[src/rtl/arc4_phase_controller_pkg.sv]
// Shared types and defaults for the ARC4 phase controller slice.
package arc4_pkg;

  localparam int DEF_KEY_W = 24;
  localparam int DEF_AW    = 8;
  localparam int DEF_DW    = 8;

  localparam int ENG_INIT = 0;
  localparam int ENG_KSA  = 1;
  localparam int ENG_PRGA = 2;

  typedef enum logic [3:0] {
    IDLE,
    LOAD,
    CLR,
    RUN_INIT,
    RUN_KSA,
    RUN_PRGA,
    NEXT,
    FOUND,
    FAIL,
    TOERR
  } phase_t;

  // Engine that owns s_mem in a given phase; 2'd3 means nobody does.
  function automatic logic [1:0] owner_of(input phase_t p);
    case (p)
      RUN_INIT: owner_of = 2'(ENG_INIT);
      RUN_KSA:  owner_of = 2'(ENG_KSA);
      RUN_PRGA: owner_of = 2'(ENG_PRGA);
      default:  owner_of = 2'd3;
    endcase
  endfunction

endpackage

[src/rtl/arc4_phase_controller_if.sv]
// Control and memory-request bundle between the phase controller and its three engines.
interface arc4_phase_controller_if
  import arc4_pkg::*;
#(
  parameter int AW = DEF_AW,
  parameter int DW = DEF_DW
);

  logic [2:0]      eng_reset;
  logic [2:0]      eng_start;
  logic [2:0]      eng_done;
  logic            prga_ok;
  logic [3*AW-1:0] eng_addr;
  logic [3*DW-1:0] eng_wdata;
  logic [2:0]      eng_wren;

  modport master (
    output eng_reset, eng_start,
    input  eng_done, prga_ok, eng_addr, eng_wdata, eng_wren
  );

  modport slave (
    input  eng_reset, eng_start,
    output eng_done, prga_ok, eng_addr, eng_wdata, eng_wren
  );

endinterface

[src/rtl/arc4_phase_controller_s_mem_mux.sv]
// Routes the owning engine's request to the single-port S memory; owner 3 drives zeros.
module s_mem_mux #(
  parameter int AW = 8,
  parameter int DW = 8
) (
  input  logic [1:0]      owner,
  input  logic [3*AW-1:0] eng_addr,
  input  logic [3*DW-1:0] eng_wdata,
  input  logic [2:0]      eng_wren,
  output logic [AW-1:0]   s_addr,
  output logic [DW-1:0]   s_wdata,
  output logic            s_wren
);

  always_comb begin
    s_addr  = '0;
    s_wdata = '0;
    s_wren  = 1'b0;
    if (owner != 2'd3) begin
      s_addr  = eng_addr[int'(owner)*AW +: AW];
      s_wdata = eng_wdata[int'(owner)*DW +: DW];
      s_wren  = eng_wren[owner];
    end
  end

endmodule

[src/rtl/arc4_phase_controller.sv]
// Sequences init/KSA/PRGA engines per candidate key and brute-forces the key range.
module arc4_phase_controller
  import arc4_pkg::*;
#(
  parameter int KEY_W    = DEF_KEY_W,
  parameter int AW       = DEF_AW,
  parameter int DW       = DEF_DW,
  parameter int KEY_STEP = 1,
  parameter int TIMEOUT  = 4095
) (
  input  logic                   clk,
  input  logic                   reset,
  input  logic                   start,
  input  logic [KEY_W-1:0]       key_first,
  input  logic [KEY_W-1:0]       key_last,
  output logic [KEY_W-1:0]       secret_key,
  arc4_phase_controller_if.master eng,
  output logic [AW-1:0]          s_addr,
  output logic [DW-1:0]          s_wdata,
  output logic                   s_wren,
  output logic                   busy,
  output logic                   found,
  output logic                   exhausted,
  output logic                   timeout_err
);

  localparam int WD_W = $clog2(TIMEOUT + 1);
  localparam logic [WD_W-1:0]  WD_LAST = WD_W'(TIMEOUT - 1);
  localparam logic [KEY_W-1:0] STEP    = KEY_W'(KEY_STEP);

  phase_t          state, next_state;
  logic [WD_W-1:0] wdog;
  logic [1:0]      owner;
  logic            first_cycle;
  logic            owner_done;
  logic            last_key;

  assign owner       = owner_of(state);
  assign first_cycle = (wdog == '0);
  assign owner_done  = |(eng.eng_done & (3'b001 << owner));
  assign last_key    = (secret_key >= key_last) || ((key_last - secret_key) < STEP);

  // Next-state and strobe decode; outputs depend on state only, so reset clears them at once.
  always_comb begin
    next_state    = state;
    eng.eng_reset = 3'b000;
    eng.eng_start = 3'b000;
    busy          = 1'b0;
    case (state)
      IDLE: if (start) next_state = LOAD;
      LOAD: begin
        busy       = 1'b1;
        next_state = (key_first > key_last) ? FAIL : CLR;
      end
      CLR: begin
        busy          = 1'b1;
        eng.eng_reset = 3'b111;
        next_state    = RUN_INIT;
      end
      RUN_INIT, RUN_KSA, RUN_PRGA: begin
        busy = 1'b1;
        if (first_cycle) begin
          eng.eng_start = 3'(3'b001 << owner);
        end else if (owner_done) begin
          case (state)
            RUN_INIT: next_state = RUN_KSA;
            RUN_KSA:  next_state = RUN_PRGA;
            default:  next_state = eng.prga_ok ? FOUND : NEXT;
          endcase
        end else if (wdog == WD_LAST) begin
          next_state = TOERR;
        end
      end
      NEXT: begin
        busy       = 1'b1;
        next_state = last_key ? FAIL : CLR;
      end
      FOUND, FAIL, TOERR: if (!start) next_state = IDLE;
      default: next_state = IDLE;
    endcase
  end

  // Watchdog restarts on every phase change, so it reads zero in the first cycle of each RUN phase.
  always_ff @(posedge clk or posedge reset) begin
    if (reset) begin
      state       <= IDLE;
      wdog        <= '0;
      secret_key  <= '0;
      found       <= 1'b0;
      exhausted   <= 1'b0;
      timeout_err <= 1'b0;
    end else begin
      state <= next_state;
      if (next_state != state)
        wdog <= '0;
      else if (owner != 2'd3)
        wdog <= wdog + 1'b1;

      if (state == IDLE && start) begin
        found       <= 1'b0;
        exhausted   <= 1'b0;
        timeout_err <= 1'b0;
      end
      if (state == LOAD)
        secret_key <= key_first;
      if (state == NEXT && !last_key)
        secret_key <= secret_key + STEP;

      if (next_state == FOUND && state != FOUND) found       <= 1'b1;
      if (next_state == FAIL  && state != FAIL)  exhausted   <= 1'b1;
      if (next_state == TOERR && state != TOERR) timeout_err <= 1'b1;
    end
  end

  s_mem_mux #(.AW(AW), .DW(DW)) u_mux (
    .owner     (owner),
    .eng_addr  (eng.eng_addr),
    .eng_wdata (eng.eng_wdata),
    .eng_wren  (eng.eng_wren),
    .s_addr    (s_addr),
    .s_wdata   (s_wdata),
    .s_wren    (s_wren)
  );

endmodule

[src/flat_wrapper.sv]
// flat-port wrapper written by rule: the top's interface ports become plain ports
module arc4_phase_controller_flat import arc4_pkg::*;
#(
  parameter int KEY_W    = DEF_KEY_W,
  parameter int AW       = DEF_AW,
  parameter int DW       = DEF_DW,
  parameter int KEY_STEP = 1,
  parameter int TIMEOUT  = 4095
)
  (clk, reset, start, key_first, key_last, secret_key, s_addr, s_wdata, s_wren, busy, found, exhausted, timeout_err, eng_eng_reset, eng_eng_start, eng_eng_done, eng_prga_ok, eng_eng_addr, eng_eng_wdata, eng_eng_wren);
  arc4_phase_controller_if #(.AW(AW), .DW(DW)) eng_i ();
  input  logic clk;
  input  logic reset;
  input  logic start;
  input  logic [KEY_W-1:0] key_first;
  input  logic [KEY_W-1:0] key_last;
  output logic [KEY_W-1:0] secret_key;
  output logic [AW-1:0] s_addr;
  output logic [DW-1:0] s_wdata;
  output logic s_wren;
  output logic busy;
  output logic found;
  output logic exhausted;
  output logic timeout_err;
  output wire logic [$bits(eng_i.eng_reset)-1:0] eng_eng_reset;
  output wire logic [$bits(eng_i.eng_start)-1:0] eng_eng_start;
  input wire logic [$bits(eng_i.eng_done)-1:0] eng_eng_done;
  input wire logic [$bits(eng_i.prga_ok)-1:0] eng_prga_ok;
  input wire logic [$bits(eng_i.eng_addr)-1:0] eng_eng_addr;
  input wire logic [$bits(eng_i.eng_wdata)-1:0] eng_eng_wdata;
  input wire logic [$bits(eng_i.eng_wren)-1:0] eng_eng_wren;
  assign eng_eng_reset = eng_i.eng_reset;
  assign eng_eng_start = eng_i.eng_start;
  assign eng_i.eng_done = eng_eng_done;
  assign eng_i.prga_ok = eng_prga_ok;
  assign eng_i.eng_addr = eng_eng_addr;
  assign eng_i.eng_wdata = eng_eng_wdata;
  assign eng_i.eng_wren = eng_eng_wren;
  arc4_phase_controller #(.KEY_W(KEY_W), .AW(AW), .DW(DW), .KEY_STEP(KEY_STEP), .TIMEOUT(TIMEOUT)) u_core (.clk(clk), .reset(reset), .start(start), .key_first(key_first), .key_last(key_last), .secret_key(secret_key), .eng(eng_i), .s_addr(s_addr), .s_wdata(s_wdata), .s_wren(s_wren), .busy(busy), .found(found), .exhausted(exhausted), .timeout_err(timeout_err));
endmodule
[config.mk]
export PLATFORM = asap7
export DESIGN_NAME = arc4_phase_controller_flat
export DESIGN_NICKNAME = d
export VERILOG_FILES = /design/src/rtl/arc4_phase_controller_pkg.sv /design/src/rtl/arc4_phase_controller_if.sv /design/src/rtl/arc4_phase_controller_s_mem_mux.sv /design/src/rtl/arc4_phase_controller.sv /design/src/flat_wrapper.sv
export SDC_FILE = /design/constraint.sdc
export NUM_CORES = 1
export LEC_CHECK = 0
export BUFFER_PORTS_ARGS = -buffer_cell BUFx4_ASAP7_75t_R
export CAP_MARGIN = 20
export CORE_MARGIN = 1
export CORE_UTILIZATION = 35
export CORNER = WC
export CTS_CLUSTER_DIAMETER = 5
export CTS_CLUSTER_SIZE = 25
export DETAILED_ROUTE_END_ITERATION = 10
export PLACE_DENSITY = 0.61
export SLEW_MARGIN = 25
export SYNTH_ARGS = -nofsm -noshare
export SYNTH_HDL_FRONTEND = slang
export SYNTH_SLANG_ARGS = --single-unit
[constraint.sdc]
# times in ps, capacitances in fF
create_clock -name clk -period 840 [get_ports clk]
set_input_delay 168 -clock clk [delete_from_list [all_inputs] [get_ports clk]]
set_output_delay 168 -clock clk [all_outputs]
set_load 1 [all_outputs]
# --- Word level (Yosys, flattened, before mapping) ---
# Cells that the tools add are included.
op_classes:
  div: 0
  multipliers: 0
  reduce_logical: 18
  order_cmp: 4
  muxes: 28
  add_sub_neg: 3
  n_eq_ne: 18
  shifts: 3
  bitwise: 1
op_table:
  columns: ["op", "count"]
  rows:
  - ["$mux 24", 2]
  - ["$shiftx 24x6->8", 2]
  - ["$mux 4", 7]
  - ["$add 24x1->24 const B", 1]
  - ["$ge 24x24->1", 1]
  - ["$gt 24x24->1", 1]
  - ["$lt 24x1->1 const B", 1]
  - ["$mux 12", 2]
  - ["$pmux 4 s6", 1]
  - ["$sub 24x24->24", 1]
  - ["$eq 4x3->1 const B", 5]
  - ["$eq 4x4->1 const B", 4]
  - ["$mux 8", 2]
  - ["$add 12x1->12 const B", 1]
  - ["$eq 12x12->1 const B", 1]
  - ["$logic_not 12->1", 1]
  - ["$reduce_bool 2->1", 5]
  - ["$mux 3", 3]
  - ["$reduce_or 3->1", 3]
  - ["$eq 4x2->1 const B", 2]
  - ["$mux 1", 8]
  - ["$ne 4x4->1 const B", 2]
  - ["$pmux 4 s2", 1]
  - ["$pmux 2 s3", 1]
  - ["other kinds (13)", 17]
word_totals:
  latch_bits: 0
  word_cells: 81
  input_bits: 106
  rom_bits: 0
  output_inout_bits: 51
  mem_count: 0
  ff_bits: 43
  ramBits: 0

# --- Longest topological paths before layout ---
# Gate-level depths: netlist (run 1).
logic_depth:
  depth_word: 11
  mapped_depth: 12
  ltp_nobuf: 9

# --- Cells and area by module ---
# Synthesis (run 1) repeated with hierarchy kept, for this count alone.
unflattened:
  cells_unflattened: 543
  area_unflattened_um2: 68.249
by_module_without_submodules:
  columns: ["module", "area_each_um2", "seq_area_each_um2", "instances", "cells_per_inst"]
  rows:
  - ["arc4_phase_controller", 62.125, 16.300, 1, 485]
  - ["s_mem_mux", 6.124, 0.000, 1, 58]

# --- Worst setup path before layout (run 1) ---
# No wires, ideal clock.
synth_path:
  path_type: "input -> register"
  from: "in key_last[22]"
  to: "reg u_core.secret_key[4]"
  path_buffers: 2
  cell_stages: 11
  setup_slack_ps: 117.0
  arrival_ps: 687.4
  setup_ps: 35.7
  t_required_ps: 804.3
  path_cell_list: "XOR2x2 AND5x1 AND3x1 AND5x1 AO221x1 AND5x1 BUFx2 NOR2x1 BUFx2 AOI21x1 OA222x2"
synth_between:
  elab_chain_cells: 6
  elab_cells_between_ends: 8
  cone_classes: "add/sub (1); order compare (2); mux (1); reduce/logical (4)"
synth_lines:
  columns: ["element", "line", "source"]
  rows:
  - ["start: declaration", "flat_wrapper.sv:16", "input logic [KEY_W-1:0] key_last;"]
  - ["$sub 24x24->24", "arc4_phase_controller.sv:41", "assign last_key = (secret_key >= key_last) || ((key_last - secret_key) < STEP);"]
  - ["$lt 24x1->1", "arc4_phase_controller.sv:41", null]
  - ["$logic_or 1x1->1 *", "arc4_phase_controller.sv:41", null]
  - ["$logic_not 1->1 *", "arc4_phase_controller.sv:106", "if (state == NEXT && !last_key)"]
  - ["$logic_and 1x1->1 *", "arc4_phase_controller.sv:106", null]
  - ["$mux 24 or $reduce_bool 2->1 (tied branches)", null, null]
  - ["end signal: assignment", "arc4_phase_controller.sv:105", "secret_key <= key_first;"]
  - ["end signal: assignment", "arc4_phase_controller.sv:107", "secret_key <= secret_key + STEP;"]
  - ["end: declaration", "arc4_phase_controller.sv:16", "output logic [KEY_W-1:0] secret_key,"]
# Every way passes the cells marked *; elsewhere a longest branch is shown, timed or not.
# A chain may end at the register's enable or synchronous reset.

# --- Worst setup path after layout (run 1) ---
layout_path:
  from: "reg u_core.secret_key[4]"
  to: "reg u_core.secret_key[23]"
layout_between:
  elab_chain_cells: 6
  elab_cells_between_ends: 9
  cone_classes: "add/sub (2); order compare (2); mux (1); reduce/logical (4)"
layout_lines:
  columns: ["element", "line"]
  rows:
  - ["$sub 24x24->24", "arc4_phase_controller.sv:41"]
  - ["$lt 24x1->1", "arc4_phase_controller.sv:41"]
  - ["$logic_or 1x1->1", "arc4_phase_controller.sv:41"]
  - ["$logic_not 1->1", "arc4_phase_controller.sv:106"]
  - ["$logic_and 1x1->1", "arc4_phase_controller.sv:106"]
  - ["$mux 24 or $reduce_bool 2->1 (tied branches)", null]
# Parallel ways exist; a longest one is shown, timed or not.

==> results_dict.tcl, run 1 <==
set metrics [dict create \
    arrival_ps 826 \
    overflow 0 \
    yosysSeqAreaShare_pct 25.2 \
    min_from "u_core.timeout_err" \
    cts_resized 0 \
    r2r_setup_slack_ps 96 \
    status "complete, no violations" \
    clkTransAtPathRegs_ps 41 \
    fmax_mhz 1340 \
    cts_setup_buffers 0 \
    yosysMostFrequentCell "INVx1" \
    crit_family "simple AND/OR/NAND/NOR gates" \
    post-route-period-util_pct 88.6 \
    fillers 960 \
    yosys_warnings 1 \
    slowest_stage "DFFASRHQNx1" \
    h-tree-depth 2 \
    start_util_pct 35.4 \
    setup_tns_ps 0 \
    n_antenna_cell 0 \
    worst-path-max-fanout 6 \
    synthTopCellsByArea "DFFASRHQNx1 25%, AO21x1 7.2%, AO32x1 5.8%" \
    fin_util_pct 45.8 \
    place_congestion 0.538 \
    dp_slack_ps 49.0 \
    synth_cell_types 36 \
    hold_viol_final 0 \
    totalPowerFinal_w 0.000348 \
    pwr-share-seq_pct 26.0 \
    start_kind "register" \
    synth_comb_area_leader "compound AO/OA/AOI/OAI gates" \
    synth_flop_cell "DFFASRHQNx1" \
    port-buffer-count 156 \
    die_height_um 15.6 \
    crit_path_end_kind "register" \
    wl_m2_um 663 \
    dp_hpwl_um 1450 \
    syn_area_um2 64.8 \
    synth_top_area_cell "DFFASRHQNx1" \
    synthArstFlopShare_pct 100 \
    drc 0 \
    areaGrowthSynthToFinish_pct 29.5 \
    clk_latency_ps 85 \
    min_to "u_core.timeout_err" \
    hp-class "register to register" \
    worstSetupPathDepth 9 \
    wirelength_um 1810 \
    leakagePower_nw 989 \
    dr.first_iter.drc_count 147 \
    synth-simple-area-share_pct 21.2 \
    cp_num_buf_inv 0 \
    synth_top_area_share_pct 25.2 \
    drv_slew 0 \
    avgSynthCellArea_um2 0.120 \
    cts-root-buf "BUFx4" \
    dp_cells 798 \
    die_w_um 15.6 \
    fin_crit_ps 744 \
    clock_skew_ps 5.46 \
    worst_pin_slew_ps 193 \
    die_area_um2 243 \
    rsz0062_at_grt "false" \
    grt_first_pass_wirelength_um 2800 \
    cts_buffers 5 \
    clock_power_share_pct 8.7 \
    vias 6085 \
    intPower_w 0.000202 \
    cts_sinks 43 \
    syn_inst 539 \
    p_sw_w 0.000145 \
    num_rows 50 \
    powerDensity_nw_per_um2 4150 \
    antenna_left 0 \
    cts_tree "done" \
    grt_usage_pct 8.75 \
    grt_start_max_net_pins 37 \
    setup_viol 0 \
    ctsLongestPathBuffers 2 \
    max-vdd-ir-drop_v 0.00150 \
    dr_wl_m4_um 178 \
    grt_pass1_vias 5709 \
    pwr-share-comb_pct 65.2 \
    critPathKind "register to register" \
    stdcell_count 808 \
    slew_headroom_pct 39.7 \
    setup_ws_ps 96.1 \
    worstReg2RegEnd "u_core.secret_key[23]" \
    reg2reg_depth 9 \
    switching_share_pct 41.6 \
    coreArea_um2 183 \
    worstPathCellList "OR5x1 -> OR5x1 -> OR3x1 -> OR5x1 -> OR3x1 -> OR3x1 -> OR2x2 -> AO21x1 -> AO21x1" \
    drtPass1Iterations 2 \
    whs_path_depth 1 \
    nNetsFinal 813 \
    synthTopCellsByCount "73 x INVx1, 53 x AO21x1, 49 x BUFx2, 43 x DFFASRHQNx1" \
    synth_compound_area_share_pct 33.3 \
    synthAdderAreaFrac_pct 0.811 \
    cts_hold_buf 0 \
    synthXorXnorAreaFrac_pct 8.92 \
    max-cap-violations 0 \
    worst_path_largest_cell_delay_ps 119 \
    post_drt_wl_per_cell_um 2.24 \
    final_layout_size_suffix_gt1_share_pct 44.5 \
    synth_seq_cells 43 \
    io_pins 157 \
    worstPathRequired_ps 922 \
    wl_m3_um 852 \
    viasPerCell 7.53 \
    r2r_start "u_core.secret_key[4]" \
]
==> power by group through the flow <==
stage,Clock (W),Combinational (W),Sequential [W]
6_report,0.0000304,0.000227,0.0000907
3_3_place_gp,0,0.000225,0.0000911
4_1_cts,0.0000309,0.000227,0.0000901
2_1_floorplan,0,0.000173,0.0000828
3_5_place_dp,0,0.000227,0.0000911
5_1_grt,0.0000323,0.000237,0.0000922
==> final cells by class <==
| cell class | instances | area, um^2 | share of cell area (%) |
|---|---|---|---|
| repair buffers | 169 | 17.1 | 20.4 |
| clock buffers | 6 | 0.714 | 0.852 |
| clock inverters | 2 | 0.175 | 0.209 |
| tie cells | 43 | 1.88 | 2.24 |
| inverters | 73 | 3.21 | 3.83 |
| multi-input cells | 372 | 41.6 | 49.6 |
| well taps | 100 | 2.92 | 3.48 |
| flip-flops and latches | 43 | 16.3 | 19.4 |
==> how the worst max path moves through the flow <==
stage                                    start                    end  slack (ps)
after detailed placement          key_last[22]   u_core.secret_key[0]          49
final                     u_core.secret_key[4]  u_core.secret_key[23]          96
after global routing      u_core.secret_key[4]  u_core.secret_key[22]          80
after global placement            key_last[22]   u_core.secret_key[0]          61
after CTS                 u_core.secret_key[4]  u_core.secret_key[22]         101
after floorplan                   key_last[22]   u_core.secret_key[4]         117
==> sequential cells by signal, indices dropped and copies added, names as in the netlist <==
name / cells
u_core.wdog: 12
u_core.found: 1
u_core.exhausted: 1
u_core.timeout_err: 1
u_core.secret_key: 24
u_core.state: 4
==> worst reg2reg max path: cells and delay by family, from the launching register on <==
family / cells / stage delay [ps]
compound gates: 2 / 69
simple gates: 7 / 553
flops: 1 / 119
==> through the flow <==
step / hold slack (ps) / cell area (um^2)
global placement: 91.3 / 82.6
CTS: 89.8 / 83.5
finish: 88.0 / 83.8
floorplan: 79.3 / 66.6
detailed placement: 90.5 / 82.6
global route: 93.3 / 83.8
==> metal layers <==
metal	part of all wire, %	vias to the layer above	GRT usage, %
M7	0	-	0
M6	0	0	0
M5	6.2	0	3.48
M4	9.9	102	2.62
M3	47	444	17.5
M2	37	3281	19.1
M1	-	2258	-
==> kinds of logic (layout without fill, tap and decap cells) <==
family / Yosys count / after routing
buffers and inverters: 123 / 250
other: 1 / 43
and+or+nand+nor: 148 / 148
xor gates and xnor gates: 36 / 36
adders and majority gates: 4 / 4
DFF: 43 / 43
AOI/OAI and AO/OA: 184 / 184
==> layout by cell type (no fill, tap or decap), drive strengths merged <==
cell type,instances
OR4,7
AOI211,2
BUF,175
OAI22,1
NAND3,1
AO31,1
AND4,14
OR3,23
OR5,3
OA222,8
AND5,10
XOR2,16
OAI21,9
XNOR2,20
OR2,13
AND3,19
AOI221,4
MAJ,4
OA221,1
AO22,13
OA211,22
AOI22,3
NOR2,14
OA22,3
NAND2,12
TIEHI,43
AO222,2
AND2,32
AO32,32
OA21,15
DFFASRHQN,43
AO221,6
INV,75
AOI21,9
AO21,53
No activity file was read; power rests on OpenSTA's default activity.
==> inputs of run 2 (changes only) <==
--- a/config.mk
+++ b/config.mk
@@ -17,4 +17,7 @@
 export SLEW_MARGIN = 25
 export SYNTH_ARGS = -nofsm -noshare
 export SYNTH_HDL_FRONTEND = slang
+export SYNTH_HIERARCHICAL = 1
+export SYNTH_MINIMUM_KEEP_SIZE = 0
 export SYNTH_SLANG_ARGS = --single-unit
+export TNS_END_PERCENT = 10
==> constraint.sdc (replaced) <==
# times in ps, capacitances in fF
create_clock -name clk -period 790 [get_ports clk]
set_input_delay 158 -clock clk [delete_from_list [all_inputs] [get_ports clk]]
set_output_delay 158 -clock clk [all_outputs]
set_load 1 [all_outputs]
==> run 2 against run 1 <==
Worst hold slack improved by 14 ps. Setup slack got worse by 63 ps. Power is 25% higher. Clock skew increased by 0.16 ps. Core utilization increased by 0.27 points. Clock-buffer cell count is 1 higher. Die area increased by 4.7%. Critical endpoint is now s_wdata[1]. Highest routed layer unchanged.
==> results_dict.tcl, run 2 <==
set metrics [dict create \
    status "complete, no violations" \
    io_pins 157 \
    nNetsFinal 837 \
    post_drt_wl_per_cell_um 2.24 \
    num_rows 51 \
    largest_register_ffs 24 \
    leakagePower_nw 992 \
    fin_util_pct 46.1 \
    fin_crit_ps 757 \
    cts_setup_buffers 0 \
    overflow 0 \
    wirelength_um 1870 \
    fmax_mhz 1320 \
    rsz0062_at_grt "false" \
    stdcell_count 834 \
    start_kind "register" \
    synth_seq_cells 43 \
    grt_first_pass_wirelength_um 2900 \
    cts_resized 0 \
    vias 6073 \
    max-cap-violations 0 \
    avgSynthCellArea_um2 0.126 \
    yosysMostFrequentCell "INVx1" \
    h-tree-depth 2 \
    port-buffer-count 156 \
    post-route-period-util_pct 95.8 \
    crit_path_end_kind "output pin" \
    hold_viol_final 0 \
    synth_top_area_cell "DFFASRHQNx1" \
    drtPass1Iterations 4 \
    cts-root-buf "BUFx4" \
    top_regs "u_core/secret_key: 24 flops, u_core/wdog: 12 flops, u_core/state: 4 flops" \
    max-vdd-ir-drop_v 0.00138 \
    start_util_pct 35.6 \
    busiest_layer "M2" \
    synth_top_area_share_pct 23.9 \
    powerDensity_nw_per_um2 4940 \
    grtUsagem2_pct 19.9 \
    n_antenna_cell 0 \
    clk_latency_ps 85 \
    grt_use_m4_pct 2.77 \
    final_cell_mix "161 x BUFx4, 64 x INVx1, 43 x DFFASRHQNx1, 43 x TIEHIx1" \
    synthArstFlopShare_pct 100 \
    clkTransAtPathRegs_ps 36 \
    hp-class "register to register" \
    fillers 1021 \
    grt_usage_pct 8.60 \
    viasPerCell 7.28 \
    synth_flop_cell "DFFASRHQNx1" \
    yosysSeqAreaShare_pct 23.9 \
    cts_sinks 43 \
    cts_tree "done" \
    drv_slew 0 \
    m3_usage_pct 16.9 \
    largest_register "u_core/secret_key" \
    setup_ws_ps 33.5 \
    areaGrowthSynthToFinish_pct 29.6 \
    dp_slack_ps 19.6 \
    hold_ws_ps 102 \
    synth_cell_types 45 \
    arrival_ps 599 \
    dr.first_iter.drc_count 109 \
    antenna_left 0 \
    slew_headroom_pct 41.0 \
    final_common_cell "BUFx4" \
    cts_buffers 5 \
    place_congestion 0.573 \
    ctsLongestPathBuffers 2 \
    dp_hpwl_um 1520 \
    dp_cells 826 \
    die_height_um 16.0 \
    drc 0 \
    setup_tns_ps 0 \
    clock_skew_ps 5.62 \
    worst-path-max-fanout 17 \
    grt_pass1_vias 5654 \
    worst_pin_slew_ps 189 \
    cts_hold_buf 0 \
    coreArea_um2 192 \
    setup_viol 0 \
    syn_inst 543 \
    syn_area_um2 68.2 \
    critPathKind "register to output pin" \
    worstPathRequired_ps 632 \
    synthTopCellsByArea "DFFASRHQNx1 24%, XNOR2x2 7.3%, AND2x2 4.9%" \
    synthTopCellsByCount "65 x INVx1, 43 x DFFASRHQNx1, 38 x AND2x2, 38 x AO21x1, 31 x XNOR2x2" \
    grt_start_max_net_pins 26 \
    yosys_warnings 34 \
    final_layout_size_suffix_gt1_share_pct 47.5 \
    die_w_um 16.0 \
    die_area_um2 255 \
]
run 2: logic make-up (layout without fill, tap and decap cells):
family,after synthesis,after routing,share of synthesized area [%]
XOR/XNOR,46,46,10.8
flip-flops,43,43,23.9
AND/OR/NAND/NOR,179,179,25.2
AO/OA/AOI/OAI,172,172,31.1
other,1,43,0.0641
buffers and inverters,97,244,8.03
adder cells (fa/ha/maj),5,5,0.961
run 2: layout make-up:
| cell class | instances | area, um^2 | share of cell area, % |
|---|---|---|---|
| clock buffer | 7 | 0.889 | 1.01 |
| multi-input combinational | 402 | 46.4 | 52.5 |
| tie | 43 | 1.88 | 2.13 |
| timing repair buffer | 170 | 16.9 | 19.2 |
| clock inverter | 1 | 0.0729 | 0.0824 |
| sequential | 43 | 16.3 | 18.4 |
| tap | 102 | 2.97 | 3.36 |
| inverter | 66 | 2.95 | 3.33 |
run 2: power breakdown:
| part | internal [W] | leakage (nW) | switching [W] | total [W] |
|---|---|---|---|---|
| clock | 0.0000168 | 16.9 | 0.0000172 | 0.0000340 |
| combinational | 0.000167 | 879 | 0.000140 | 0.000308 |
| sequential | 0.0000702 | 95.9 | 0.0000241 | 0.0000944 |
run 2: final timing paths:
| path | from | to | slack [ps] | cells after the start |
|---|---|---|---|---|
| max in group asynchronous | reset | u_core/exhausted | 509 | 3 |
| setup / recovery | u_core/state[2] | s_wdata[1] | 33 | 8 |
| setup reg to reg | u_core/secret_key[4] | u_core/secret_key[22] | 72 | 8 |
| hold / removal | u_core/found | u_core/found | 102 | 2 |
| hold reg to reg | u_core/found | u_core/found | 102 | 2 |
| min in group asynchronous | reset | u_core/secret_key[7] | 118 | 2 |
run 2: through the flow:
stage | total power, W | area [um^2]
2_1_floorplan | 0.000323 | 70.1
3_3_place_gp | 0.000401 | 87.5
3_5_place_dp | 0.000404 | 87.5
4_1_cts | 0.000438 | 88.4
5_1_grt | 0.000455 | 88.4
6_report | 0.000437 | 88.4
run 2: layer usage:
layer / wire, um / up-vias
M1: - / 2314
M2: 738 / 3292
M3: 892 / 388
M4: 173 / 79
M5: 66 / 0
M6: 0 / 0
M7: 0 / -
run 2: worst max-delay path: stages, from the launching register on:
cell and delay, ps:
DFFASRHQNx1 136, INVx1 45, AND4x1 69, NOR2x1 37, BUFx2 65, AND2x2 47, AO21x1 33, AO22x2 39
BUFx4 41
==> inputs of run 3 (changes only) <==
--- a/config.mk
+++ b/config.mk
@@ -5,6 +5,7 @@
 export SDC_FILE = /design/constraint.sdc
 export NUM_CORES = 1
 export LEC_CHECK = 0
+export ABC_AREA = 1
 export BUFFER_PORTS_ARGS = -buffer_cell BUFx4_ASAP7_75t_R
 export CAP_MARGIN = 20
 export CORE_MARGIN = 1
@@ -13,7 +14,7 @@
 export CTS_CLUSTER_DIAMETER = 5
 export CTS_CLUSTER_SIZE = 25
 export DETAILED_ROUTE_END_ITERATION = 10
-export PLACE_DENSITY = 0.61
+export PLACE_DENSITY = 0.59
 export SLEW_MARGIN = 25
 export SYNTH_ARGS = -nofsm -noshare
 export SYNTH_HDL_FRONTEND = slang
==> run 3 against run 2 <==
Fmax is 1.3% higher. Die area is 21% higher. Critical path depth is 1 lower. Via count is 3.5% higher. Non-clock buffer count is 3 lower. Clock power is 18% lower. Routed wire length is 0.75% lower. Core utilization is 2.7 points lower. Critical path type unchanged. Critical endpoint is now s_wdata[6]. Largest power group unchanged.
==> results_dict.tcl, run 3 <==
set metrics [dict create \
    status "complete, no violations" \
    synth_flop_cell "DFFASRHQNx1" \
    fillers 1264 \
    synth_top_area_cell "DFFASRHQNx1" \
    drc 0 \
    setup_viol 0 \
    largest_register_ffs 24 \
    clk_latency_ps 83 \
    clock_skew_ps 5.01 \
    synth_cell_types 41 \
    hold_viol_final 0 \
    arrival_ps 589 \
    die_area_um2 307 \
    areaGrowthSynthToFinish_pct 22.5 \
    port-buffer-count 156 \
    overflow 0 \
    avgSynthCellArea_um2 0.124 \
    top_layer "M5" \
    dp_slack_ps 90.5 \
    die_height_um 17.5 \
    drtPass1Iterations 4 \
    dr_wl_m4_um 141 \
    synthArstFlopShare_pct 100 \
    drv_slew 0 \
    n_antenna_cell 0 \
    clkTransAtPathRegs_ps 39 \
    setup_tns_ps 0 \
    io_pins 157 \
    start_kind "register" \
    final_cell_mix "161 x BUFx4, 92 x INVx1, 77 x NOR2x1" \
    vias 6284 \
    stdcell_count 985 \
    worstPathRequired_ps 632 \
    cts-root-buf "BUFx4" \
    r2r_setup_slack_ps 136 \
    setup_ws_ps 42.9 \
    dp_hpwl_um 1570 \
    rsz0062_at_grt "false" \
    whs_path_depth 2 \
    dp_cells 977 \
    final_common_cell "BUFx4" \
    min_to "u_core/timeout_err" \
    wirelength_um 1860 \
    largest_register "u_core/secret_key" \
    hp-class "register to register" \
    cts_sinks 43 \
    grt_first_pass_wirelength_um 2920 \
    ctsLongestPathBuffers 2 \
    post-route-period-util_pct 94.6 \
    leakagePower_nw 1170 \
    min_from "u_core/timeout_err" \
    h-tree-depth 2 \
    critPathKind "register to output pin" \
    antenna_left 0 \
    grt_usage_pct 7.35 \
    top_regs "u_core/secret_key: 24 flops, u_core/wdog: 12 flops, u_core/state: 4 flops" \
    max-cap-violations 0 \
    worst_pin_slew_ps 175 \
    slew_headroom_pct 45.5 \
    grt_pass1_vias 5907 \
    yosysMostFrequentCell "INVx1" \
    synth_seq_cells 43 \
    worst-path-max-fanout 8 \
    yosys_warnings 34 \
    viasPerCell 6.38 \
    post_drt_wl_per_cell_um 1.89 \
    grt_start_max_net_pins 35 \
    powerDensity_nw_per_um2 4280 \
    wl_m2_um 748 \
    cts_hold_buf 0 \
    wl_m3_um 870 \
    synth_top_area_share_pct 19.3 \
    final_layout_size_suffix_gt1_share_pct 36.7 \
    fin_util_pct 43.4 \
    max-vdd-ir-drop_v 0.00190 \
    dr.first_iter.drc_count 109 \
    coreArea_um2 239 \
    syn_inst 682 \
    cts_tree "done" \
    syn_area_um2 84.4 \
    place_congestion 0.573 \
    r2r_start "u_core/state[1]" \
    crit_path_end_kind "output pin" \
    yosysSeqAreaShare_pct 19.3 \
    worstReg2RegEnd "u_core/wdog[6]" \
    fmax_mhz 1340 \
    num_rows 57 \
    fin_crit_ps 747 \
    synthTopCellsByArea "DFFASRHQNx1 19%, OAI21x1 10%, XOR2x2 9.1%" \
    nNetsFinal 976 \
    die_w_um 17.5 \
    cts_buffers 5 \
    synthTopCellsByCount "93 x INVx1, 77 x NOR2x1, 73 x OAI21x1, 66 x NAND2x1, 48 x XOR2x2" \
    reg2reg_depth 13 \
    start_util_pct 35.4 \
]
## run 3: critical path: stages, from the launching register on
cell         delay, ps
DFFASRHQNx1        145
NAND2x1             64
NOR2x2              40
NOR2x1              91
BUFx3               80
NAND3x1             26
OAI21x1             16
BUFx4               38
## run 3: report_power, final
part	total [W]	switching, W	internal [W]
combinational	0.000318	0.000172	0.000145
clock	0.0000280	0.0000173	0.0000108
sequential	0.0000971	0.0000299	0.0000671
## run 3: final cells by class
class                      count  area, um^2  area share [%]
timing repair buffer         167        16.9            16.3
inverter                     105        5.10            4.93
multi-input combinational    505        59.2            57.3
clock inverter                 2       0.146           0.141
tap                          114        3.32            3.21
clock buffer                   6       0.583           0.564
sequential                    43        16.3            15.8
tie                           43        1.88            1.82
## run 3: routing by layer
metal | vias up | global-route usage, %
M7 | - | 0
M2 | 3371 | 17.1
M3 | 290 | 14.4
M1 | 2537 | -
M5 | 0 | 2.42
M6 | 0 | 0
M4 | 86 | 1.99
## run 3: cell families (layout without fill, tap and decap cells)
kind of cell	Yosys count	after routing	synth area share, %
buf+inv	133	280	10.5
simple gates	272	272	35.5
compound gates	174	174	23.7
fa+ha+maj	6	6	0.932
flops	43	43	19.3
other cells	1	43	0.0518
xor+xnor	53	53	10.1
## run 3: worst max-delay path by stage
stage | startpoint | to | slack [ps] | depth (start not counted)
floorplan | key_first[15] | u_core/wdog[0] | 202 | 13
CTS | u_core/state[0] | s_wdata[6] | 24 | 9
global placement | key_last[23] | u_core/wdog[7] | 96 | 14
detailed placement | key_first[15] | u_core/wdog[6] | 91 | 14
finish | u_core/state[0] | s_wdata[6] | 43 | 7
global route | u_core/state[0] | s_wdata[6] | 21 | 7
## run 3: repair_timing
action | 4_1_cts | 5_1_grt
setup endpoints to repair | 0 | 1
setup buffers | 0 | 0
gates resized for setup | 0 | 1
## run 3: stage by stage
stage                     power, W  hold slack, ps  cell area, um^2
after global routing      0.000465             105              103
after detailed placement  0.000419             102              103
after CTS                 0.000447             103              103
after floorplan           0.000356            93.8             86.3
after global placement    0.000418            99.7              103
final                     0.000443             102              103
